File: config.mk
export PLATFORM = asap7
export DESIGN_NAME = memop_sequencer
export DESIGN_NICKNAME = d
export VERILOG_FILES = /design/src/rtl/memop_sequencer_pkg.sv /design/src/rtl/memop_alu.sv /design/src/rtl/memop_sequencer.sv
export SDC_FILE = /design/constraint.sdc
export NUM_CORES = 1
export LEC_CHECK = 0
export ABC_AREA = 1
export BUFFER_PORTS_ARGS = -buffer_cell BUFx4_ASAP7_75t_R
export CELL_PAD_IN_SITES_DETAIL_PLACEMENT = 1
export CELL_PAD_IN_SITES_GLOBAL_PLACEMENT = 1
export CORE_UTILIZATION = 45
export CORNER = BC
export DETAILED_ROUTE_END_ITERATION = 6
export GPL_TIMING_DRIVEN = 1
export PLACE_DENSITY_LB_ADDON = 0.1
export SLEW_MARGIN = 20
export SYNTH_ARGS = -nofsm -noshare
export SYNTH_HDL_FRONTEND = slang
export SYNTH_SLANG_ARGS = --single-unit
File: constraint.sdc
# times in ps, capacitances in fF
create_clock -name clk -period 230 [get_ports clk]
set_clock_uncertainty 15 [all_clocks]
set_input_delay 11.5 -clock clk [delete_from_list [all_inputs] [get_ports clk]]
set_output_delay 11.5 -clock clk [all_outputs]
set_load 5 [all_outputs]
File: src/rtl/memop_sequencer_pkg.sv
// Shared types for the memory-operation sequencer and its ALU.
// Optional FFT support is selected with the SEQ_FFT_EN macro.
package memop_sequencer_pkg;

   typedef enum logic [2:0] {
      IDLE,
      RD0,
      RD1,
      CALC,
      WR0,
      WR1,
      DONE
   } state_e;

   typedef enum logic [1:0] {
      ENCR,
      DECR,
      FFT
   } mode_e;

   localparam int ROT_DEF = 3;

endpackage

File: src/rtl/memop_alu.sv
// Combinational data transform: rotate-cipher and add/sub butterfly.
module memop_alu
   import memop_sequencer_pkg::*;
#(
   parameter int DATA_W = 16,
   parameter int ROT    = ROT_DEF
) (
   input  mode_e             mode_i,
   input  logic [DATA_W-1:0] a_i,
   input  logic [DATA_W-1:0] b_i,
   input  logic [DATA_W-1:0] key_i,
   output logic [DATA_W-1:0] r0_o,
   output logic [DATA_W-1:0] r1_o
);

   localparam int R = ROT % DATA_W;

   function automatic logic [DATA_W-1:0] rotl(input logic [DATA_W-1:0] x);
      return (x << R) | (x >> (DATA_W - R));
   endfunction

   function automatic logic [DATA_W-1:0] rotr(input logic [DATA_W-1:0] x);
      return (x >> R) | (x << (DATA_W - R));
   endfunction

   always_comb begin
      r0_o = '0;
      r1_o = '0;
      case (mode_i)
         ENCR: r0_o = rotl(a_i ^ key_i);
         DECR: r0_o = rotr(a_i) ^ key_i;
         FFT: begin
            r0_o = a_i + b_i;
            r1_o = a_i - b_i;
         end
         default: ;
      endcase
   end

endmodule

File: src/rtl/memop_sequencer.sv
// Block memory-operation sequencer (encrypt/decrypt, optional FFT pairs).
// Define SEQ_FFT_EN to enable butterfly mode; otherwise fft_en is an error.
module memop_sequencer
   import memop_sequencer_pkg::*;
#(
   parameter int ADDR_W = 8,
   parameter int DATA_W = 16,
   parameter int ROT    = ROT_DEF
) (
   input  logic              clk,
   input  logic              rst_n,
   input  logic              encr_en,
   input  logic              decr_en,
   input  logic              fft_en,
   input  logic [ADDR_W-1:0] base_addr,
   input  logic [7:0]        length,
   input  logic [DATA_W-1:0] key,
   output logic [ADDR_W-1:0] mem_addr,
   output logic              mem_rd_req,
   output logic              mem_wr_req,
   output logic [DATA_W-1:0] mem_wdata,
   input  logic [DATA_W-1:0] mem_rdata,
   input  logic              mem_ready,
   output logic              stall,
   output logic              busy,
   output logic              done,
   output logic              err
);

   state_e            state_q, state_d;
   mode_e             mode_q, mode_d;
   logic [ADDR_W-1:0] addr_q, addr_d;
   logic [7:0]        cnt_q, cnt_d;
   logic [DATA_W-1:0] key_q, key_d;
   logic [DATA_W-1:0] a_q, a_d;
   logic [DATA_W-1:0] b_q, b_d;
   logic              err_q, err_d;

   logic [DATA_W-1:0] res0, res1;
   logic [1:0]        n_en;
   logic              any_en, bad_en, adv;
   logic [7:0]        cnt_init;
   logic [ADDR_W-1:0] step;

   assign n_en   = 2'(encr_en) + 2'(decr_en) + 2'(fft_en);
   assign any_en = n_en != 2'd0;

`ifdef SEQ_FFT_EN
   logic [ADDR_W-1:0] addr_hi;
   assign addr_hi  = addr_q + ADDR_W'(1);
   assign bad_en   = n_en > 2'd1;
   // FFT counts pairs; a trailing odd word is skipped.
   assign cnt_init = fft_en ? (length >> 1) : length;
   assign step     = (mode_q == FFT) ? ADDR_W'(2) : ADDR_W'(1);
`else
   logic unused_res1;
   assign unused_res1 = ^res1;
   assign bad_en   = (n_en > 2'd1) | fft_en;
   assign cnt_init = length;
   assign step     = ADDR_W'(1);
`endif

   memop_alu #(
      .DATA_W(DATA_W),
      .ROT   (ROT)
   ) u_alu (
      .mode_i(mode_q),
      .a_i   (a_q),
      .b_i   (b_q),
      .key_i (key_q),
      .r0_o  (res0),
      .r1_o  (res1)
   );

   always_comb begin
      state_d = state_q;
      mode_d  = mode_q;
      addr_d  = addr_q;
      cnt_d   = cnt_q;
      key_d   = key_q;
      a_d     = a_q;
      b_d     = b_q;
      err_d   = err_q;
      adv     = 1'b0;
      case (state_q)
         IDLE: if (any_en) begin
            err_d   = bad_en;
            state_d = DONE;
            if (!bad_en) begin
               if (encr_en)      mode_d = ENCR;
               else if (decr_en) mode_d = DECR;
               else              mode_d = FFT;
               key_d  = key;
               addr_d = base_addr;
               cnt_d  = cnt_init;
               if (cnt_init != 8'd0) state_d = RD0;
            end
         end
         RD0: if (mem_ready) begin
            a_d = mem_rdata;
`ifdef SEQ_FFT_EN
            state_d = (mode_q == FFT) ? RD1 : CALC;
`else
            state_d = CALC;
`endif
         end
`ifdef SEQ_FFT_EN
         RD1: if (mem_ready) begin
            b_d     = mem_rdata;
            state_d = CALC;
         end
         WR1: if (mem_ready) adv = 1'b1;
`endif
         CALC: state_d = WR0;
         WR0: if (mem_ready) begin
`ifdef SEQ_FFT_EN
            if (mode_q == FFT) state_d = WR1;
            else               adv = 1'b1;
`else
            adv = 1'b1;
`endif
         end
         DONE: begin
            state_d = IDLE;
            err_d   = 1'b0;
         end
         default: state_d = IDLE;
      endcase
      if (adv) begin
         if (cnt_q == 8'd1) begin
            state_d = DONE;
         end else begin
            cnt_d   = cnt_q - 8'd1;
            addr_d  = addr_q + step;
            state_d = RD0;
         end
      end
   end

   always_comb begin
      mem_rd_req = 1'b0;
      mem_wr_req = 1'b0;
      mem_addr   = '0;
      mem_wdata  = '0;
      case (state_q)
         RD0: begin
            mem_rd_req = 1'b1;
            mem_addr   = addr_q;
         end
         WR0: begin
            mem_wr_req = 1'b1;
            mem_addr   = addr_q;
            mem_wdata  = res0;
         end
`ifdef SEQ_FFT_EN
         RD1: begin
            mem_rd_req = 1'b1;
            mem_addr   = addr_hi;
         end
         WR1: begin
            mem_wr_req = 1'b1;
            mem_addr   = addr_hi;
            mem_wdata  = res1;
         end
`endif
         default: ;
      endcase
   end

   assign busy  = (state_q != IDLE) && (state_q != DONE);
   assign stall = rst_n & ((state_q == IDLE && any_en) | busy);
   assign done  = state_q == DONE;
   assign err   = done & err_q;

   always_ff @(posedge clk or negedge rst_n) begin
      if (!rst_n) begin
         state_q <= IDLE;
         mode_q  <= ENCR;
         addr_q  <= '0;
         cnt_q   <= '0;
         key_q   <= '0;
         a_q     <= '0;
         b_q     <= '0;
         err_q   <= 1'b0;
      end else begin
         state_q <= state_d;
         mode_q  <= mode_d;
         addr_q  <= addr_d;
         cnt_q   <= cnt_d;
         key_q   <= key_d;
         a_q     <= a_d;
         b_q     <= b_d;
         err_q   <= err_d;
      end
   end

endmodule
==> impl_metrics.csv, run 1 <==
group,metric,value,unit
placed_design,gp_congestion,0.5044,
clock_network,clock_sinks,54,
timing,finalHoldViolations,0,
synth,ys_types,33,
setup_path,cp-start-kind,"flop",
clock_network,clockBufferDepth,2,
setup_path,critical_path.endpoint_type,"output pin",
synth,synth_warnings,1,
synth,yosysTopAreaCellShare,0.3576,
setup_path,cp_cell_sequence,"BUFx3 > NAND2x2 > INVx3 > OA21x2 > OA21x2 > OA21x2 > BUFx6f",
setup_path,critPathLaunch,"mode_q[1]",
clock_network,cts_made_buffers,5,
timing,fin_crit_sh,1.003,
setup_path,path_max_fanout,8,
die,rows,41,
synth,ys.flop_type,"DFFASRHQNx1",
clock_network,clk_latency,46,ps
timing,finalSetupViolations,1,
setup_path,path_class,"flop to output pin",
timing,report.final.slew_viol_count,0,
cells_and_area,drive_above_1_share,0.5323,
global_routing,grt_pass1_vias,5073,
route,vias,5122,
route,routed_wl,1742,µm
setup_path,ff2ff_setup_slack,4,ps
global_routing,grt_overflow_total,0,
setup_path,cp.arrival,204,ps
route,wl_m4,129,µm
timing,finalCriticalPeriod,230.7,ps
setup_path,path_common_cell,"OA21x2",
placed_design,numPortBuffers,83,
status,failed_checks,"negative setup slack",
setup_path,r2r_end,"addr_q[7]",
route,wl_per_cell,2.114,µm
route,drt-m2-wl,548,µm
cells_and_area,seq_area,20.47,µm²
route,drt_first_pass_iters,4,
setup_path,max_stage_delay,53,ps
global_routing,grt_max_degree,55,
synth,synth_largest_area_cell,"DFFASRHQNx1",
synth,synthArstFlopShare,1.000,
die,io_pins,84,
status,outcome,"finished with violations",
timing,rsz0062_at_grt,"true",
power_and_ir_drop,peakVddDrop,0.01765,V
run,maxCapViolCount,0,
synth,syn_area_per_cell,0.1341,µm²
clock_network,clkTransAtPathRegs,23,ps
power_and_ir_drop,p_per_area,36140,nW/µm²
route,drtAntennaViolNets,0,
clock_network,cts_tree,"done",
route,drc,0,
die,die_width,13.28,µm
timing,fmax,4.334,GHz
synth,synthCells,427,
route,drt-initial-drc-count,74,
setup_path,rr_startpoint,"cnt_q[0]",
placed_design,hpwl,1007,µm
route,dr_wl_m3,1004,µm
cells_and_area,multi_input_area,32.63,µm²
timing,relSlewSlack,0.5363,
worst_hold_path,hold_path.class,"primary input to flop",
synth,ys_seq_elements,54,
synth,synthTopCellsByArea,"DFFASRHQNx1 (36%), OA21x2 (8.7%), NOR2x1 (7.6%)",
setup_path,slowest_stage,"DFFASRHQNx1",
global_routing,grtUsageTotal,0.1107,
die,dieHeight,13.28,µm
route,vias_per_cell,6.216,
cells_and_area,diodes,0,
cells_and_area,final_util,0.6873,
synth,synth_area,57.24,µm²
cells_and_area,area_growth_syn_to_layout,49.29,%
die,start_util,0.4604,
setup_path,endpoint,"mem_wdata[14]",
timing,fin_ws,-0.7412,ps
setup_path,reg2regPathDepth,9,
clock_network,htreeDepth,2,
cells_and_area,nFillCells,1048,
power_and_ir_drop,cellLeakagePower,49.65,nW
timing,worst_pin_slew,148.4,ps
die,die_area,176.3,µm²
setup_path,required,204,ps
die,core-area,124.3,µm²
clock_network,cts_root_buffer,"BUFx4",
cells_and_area,nets,795,
synth,ys_seq_area_frac,0.3576,
timing,setup_tns,-0.7412,ps
placed_design,dp_slack,8.182,ps
global_routing,grt_pass1_wl,2524,µm
route,dr.max_layer_used,"M5",
==> metrics by stage <==
stage	hold slack [ps]	cell area, µm²	std cells	total power, W
6_report	0.5539	85.45	824	0.003088
5_1_grt	0.7398	85.45	824	0.003185
4_1_cts	-20.80	82.16	792	0.002932
3_5_place_dp	16.16	69.66	638	0.002522
3_3_place_gp	15.53	69.66	638	0.002494
2_1_floorplan	-20.40	59.56	480	0.002235
==> cells in the mapped netlist (5+ instances only) <==
library cell / n
AND2x2: 5
AND3x1: 24
AO21x1: 34
AO22x1: 16
AOI21x1: 15
BUFx2: 10
BUFx3: 5
DFFASRHQNx1: 54
INVx1: 54
NAND2x1: 27
NAND2x2: 7
NOR2x1: 50
NOR2x2: 6
OA21x2: 49
OAI21x1: 13
XOR2x2: 24
==> layout by cell type (no fill, tap or decap), types with 2 or more instances in the layout <==
cell	synthesis	final
AND2x2	5	5
AND3x1	24	22
AND3x4	1	3
AO21x1	34	34
AO22x1	16	15
AOI21x1	15	15
AOI22x1	4	4
BUFx2	10	152
BUFx3	5	30
BUFx4	0	67
BUFx4f	0	6
BUFx6f	4	22
DFFASRHQNx1	54	54
INVx1	54	51
INVx2	4	5
INVx3	0	5
NAND2x1	27	26
NAND2x2	7	8
NAND3x1	3	3
NAND3x2	2	2
NOR2x1	50	49
NOR2x2	6	8
NOR3x1	3	3
OA21x2	49	49
OAI21x1	13	13
OR2x2	4	4
TIEHIx1	1	54
XOR2x2	24	24
==> flip-flops by register name, summed over array words and instances, names as in the netlist <==
register  cells
cnt_q         8
key_q        16
addr_q        8
state_q       3
err_q         1
a_q          16
mode_q        2
==> layout make-up <==
type,instances,share of cell area
Timing Repair Buffer,271,0.2815
Sequential cell,54,0.2395
Clock inverter,1,0.0008531
Multi-Input combinational cell,295,0.3818
Timing Repair inverter,2,0.001536
Tap cell,82,0.02798
Clock buffer,7,0.007678
Tie cell,54,0.02764
Inverter,58,0.03139
==> critical path, delay by kind of cell (launching register included) <==
| kind | cells | cell delay, ps |
|---|---|---|
| AND/OR/NAND/NOR | 1 | 10 |
| buffers and inverters | 3 | 45 |
| flip-flops | 1 | 53 |
| AO/OA/AOI/OAI | 3 | 49 |
==> power breakdown <==
group          total [W]  leakage [nW]  internal (W)  switching, W
clock           0.000183         0.516     0.0000663      0.000117
sequential      0.000801          6.17      0.000588      0.000213
combinational    0.00210          43.0       0.00113      0.000973
total            0.00309          49.6       0.00179       0.00130
==> logic make-up after synthesis <==
| kind of cell | synth area share |
|---|---|
| and+or+nand+nor | 0.2402 |
| AOI/OAI and AO/OA | 0.2509 |
| buffers and inverters | 0.08049 |
| DFF | 0.3576 |
| xor gates and xnor gates | 0.07005 |
| other | 0.0007641 |
==> worst min-delay path by stage <==
stage,startpoint,end,cells past startpoint
final,base_addr[6],addr_q[6],6
after global routing,base_addr[6],addr_q[6],6
after CTS,mem_ready,state_q[1],3
after detailed placement,base_addr[2],addr_q[2],3
after global placement,base_addr[2],addr_q[2],3
after floorplan,rst_n,a_q[0],0
==> metal layers <==
layer	GRT usage	vias up
M7	0	-
M6	0	0
M5	0.02968	0
M4	0.02618	58
M3	0.2627	276
M2	0.2145	2820
M1	-	1968
==> timing repair <==
item / in CTS / in global routing
setup buffers: 12 / 12
endpoints found under the setup margin: 28 / 29
pin swaps: 4 / 6
gates cloned: 1 / 3
endpoints found under the hold margin: 107 / 59
resized for setup: 32 / 27
hold buffers: 133 / 17
No activity file was read; power rests on OpenSTA's default activity.
==> run 2, diff against run 1 <==
- RECOVER_POWER: not set -> 50
==> impl_metrics.csv, run 2 (synthesis gave the netlist of run 1 again) <==
group,metric,value,unit
timing,worst_pin_slew,184.5,ps
cells_and_area,nets,795,
power_and_ir_drop,cellLeakagePower,49.63,nW
cells_and_area,drive_above_1_share,0.5323,
clock_network,clock_sinks,54,
placed_design,dpl-instance-area,69.66,µm²
route,drtAntennaViolNets,0,
power_and_ir_drop,pwr-share-clk,0.059,
route,dr.max_layer_used,"M5",
clock_network,clkTransAtPathRegs,23,ps
timing,finalHoldViolations,0,
setup_path,path_common_cell,"OA21x2",
route,drt_first_pass_iters,4,
global_routing,grt_overflow_total,0,
power_and_ir_drop,p_per_area,36160,nW/µm²
power_and_ir_drop,combPwrFrac,0.681,
power_and_ir_drop,power.internal,0.001786,W
clock_network,htreeDepth,2,
setup_path,cp_cell_sequence,"BUFx3 > NAND2x2 > INVx3 > OA21x2 > OA21x2 > OA21x2 > BUFx6f",
timing,setup_tns,-1.234,ps
timing,finalSetupViolations,2,
setup_path,required,204,ps
status,outcome,"finished with violations",
route,wl_per_cell,2.118,µm
power_and_ir_drop,p_sw_frac,0.4218,
setup_path,cp.arrival,204,ps
die,die_area,176.3,µm²
worst_hold_path,holdPathStages,6,
cells_and_area,area_growth_syn_to_layout,49.26,%
route,drt-m2-wl,541,µm
die,dieHeight,13.28,µm
status,failed_checks,"negative setup slack",
cells_and_area,diodes,0,
clock_network,cts_tree,"done",
die,start_util,0.4604,
timing,fmax,4.335,GHz
global_routing,grtUsageTotal,0.1107,
cells_and_area,stdcell_area,85.44,µm²
setup_path,cp-start-kind,"flop",
route,dr_wl_m3,1008,µm
global_routing,grt_max_degree,55,
setup_path,path_max_fanout,8,
cells_and_area,layout_common_cells,"BUFx2 (153), BUFx4 (67), DFFASRHQNx1 (54), TIEHIx1 (54), INVx1 (51)",
die,die_width,13.28,µm
cells_and_area,layout_commonest_cell,"BUFx2",
timing,fin_ws,-0.6593,ps
die,core-area,124.3,µm²
cells_and_area,reg_top3,"a_q: 16 flops, key_q: 16 flops",
placed_design,hpwl,1007,µm
power_and_ir_drop,finalPower,0.003089,W
power_and_ir_drop,p_sw,0.001303,W
timing,hold_ws,0.4801,ps
run,maxCapViolCount,0,
timing,fin_crit_sh,1.003,
global_routing,grt_pass1_vias,5073,
route,vias_per_cell,6.234,
setup_path,slowest_stage,"DFFASRHQNx1",
power_and_ir_drop,power_frac_seq,0.259,
timing,report.final.slew_viol_count,0,
setup_path,critPathTopFamily,"flip-flops",
power_and_ir_drop,peakVddDrop,0.01767,V
setup_path,path_buf_inv,3,
clock_network,cts_made_buffers,5,
timing,finalCriticalPeriod,230.7,ps
route,wl_m4,135,µm
setup_path,reg2regPathDepth,9,
setup_path,max_stage_delay,53,ps
route,drt-initial-drc-count,82,
route,vias,5137,
clock_network,cts_root_buffer,"BUFx4",
clock_network,clockBufferDepth,2,
route,drc,0,
timing,relSlewSlack,0.4234,
global_routing,grt_pass1_wl,2524,µm
timing,rsz0062_at_grt,"true",
placed_design,numPortBuffers,83,
worst_hold_path,hold_path.class,"primary input to flop",
route,routed_wl,1745,µm
setup_path,path_class,"flop to output pin",
setup_path,critical_path.endpoint_type,"output pin",
placed_design,gp_congestion,0.5044,
die,io_pins,84,
setup_path,worst-path-stages,7,
clock_network,clk_latency,46,ps
die,rows,41,
run 2: cell types whose count changed in the layout (fill, tap and decap cells not counted):
| cell | before | now |
|---|---|---|
| BUFx2 | 152 | 153 |
| BUFx3 | 30 | 29 |
run 2: power groups by stage:
stage	clock (W)	sequential, W	combinational, W
6_report	0.000183	0.000801	0.00210
2_1_floorplan	0	0.000788	0.00145
4_1_cts	0.000186	0.000799	0.00195
3_5_place_dp	0	0.000834	0.00169
3_3_place_gp	0	0.000828	0.00167
5_1_grt	0.000193	0.000813	0.00218
run 2: stage by stage:
step / setup WS (ps) / cells / utilization
global placement: 11.90 / 638 / 0.5603
detailed placement: 8.182 / 638 / 0.5603
finish: -0.6593 / 824 / 0.6871
global route: -6.661 / 824 / 0.6871
floorplan: 23.09 / 480 / -
CTS: -3.803 / 792 / 0.6608
run 2: layer usage:
metal  vias to the layer above  track usage
M1                        1968            -
M5                           0      0.02968
M2                        2810       0.2145
M3                         301       0.2627
M6                           0            0
M4                          58      0.02618
M7                           -            0
run 2: final cells by class:
class,instances,area [µm²]
flip-flops and latches,54,20.47
multi-input cells,295,32.63
repair buffers,271,24.04
inverters,58,2.683
clock inverters,1,0.07290
clock buffers,7,0.6561
repair inverters,2,0.1312
fillers,1049,38.90
well taps,82,2.391
tie cells,54,2.362
run 2: worst min-delay path: cells and delay by family:
kind,cells,cell delay [ps]
buffers and inverters,3,40
AND/OR/NAND/NOR,2,17
AO/OA/AOI/OAI,1,6
run 2: final timing paths:
| check | from | endpoint | slack (ps) |
|---|---|---|---|
| setup / recovery | mode_q[1] | mem_wdata[14] | -0.7 |
| max in group asynchronous | rst_n | a_q[8] | 138 |
| setup reg to reg | cnt_q[0] | addr_q[7] | 4 |
| hold / removal | base_addr[6] | addr_q[6] | 0.5 |
| hold reg to reg | addr_q[3] | addr_q[3] | 29 |
| min in group asynchronous | rst_n | addr_q[7] | 28 |
run 2: what timing repair did:
| action | in CTS | in global routing |
|---|---|---|
| gates resized for setup | 32 | 27 |
| setup buffers | 12 | 12 |
| endpoints found under the setup margin | 28 | 29 |
| cloned | 1 | 3 |
| hold buffers | 133 | 17 |
| pin swaps | 4 | 6 |
| endpoints found under the hold margin | 107 | 59 |
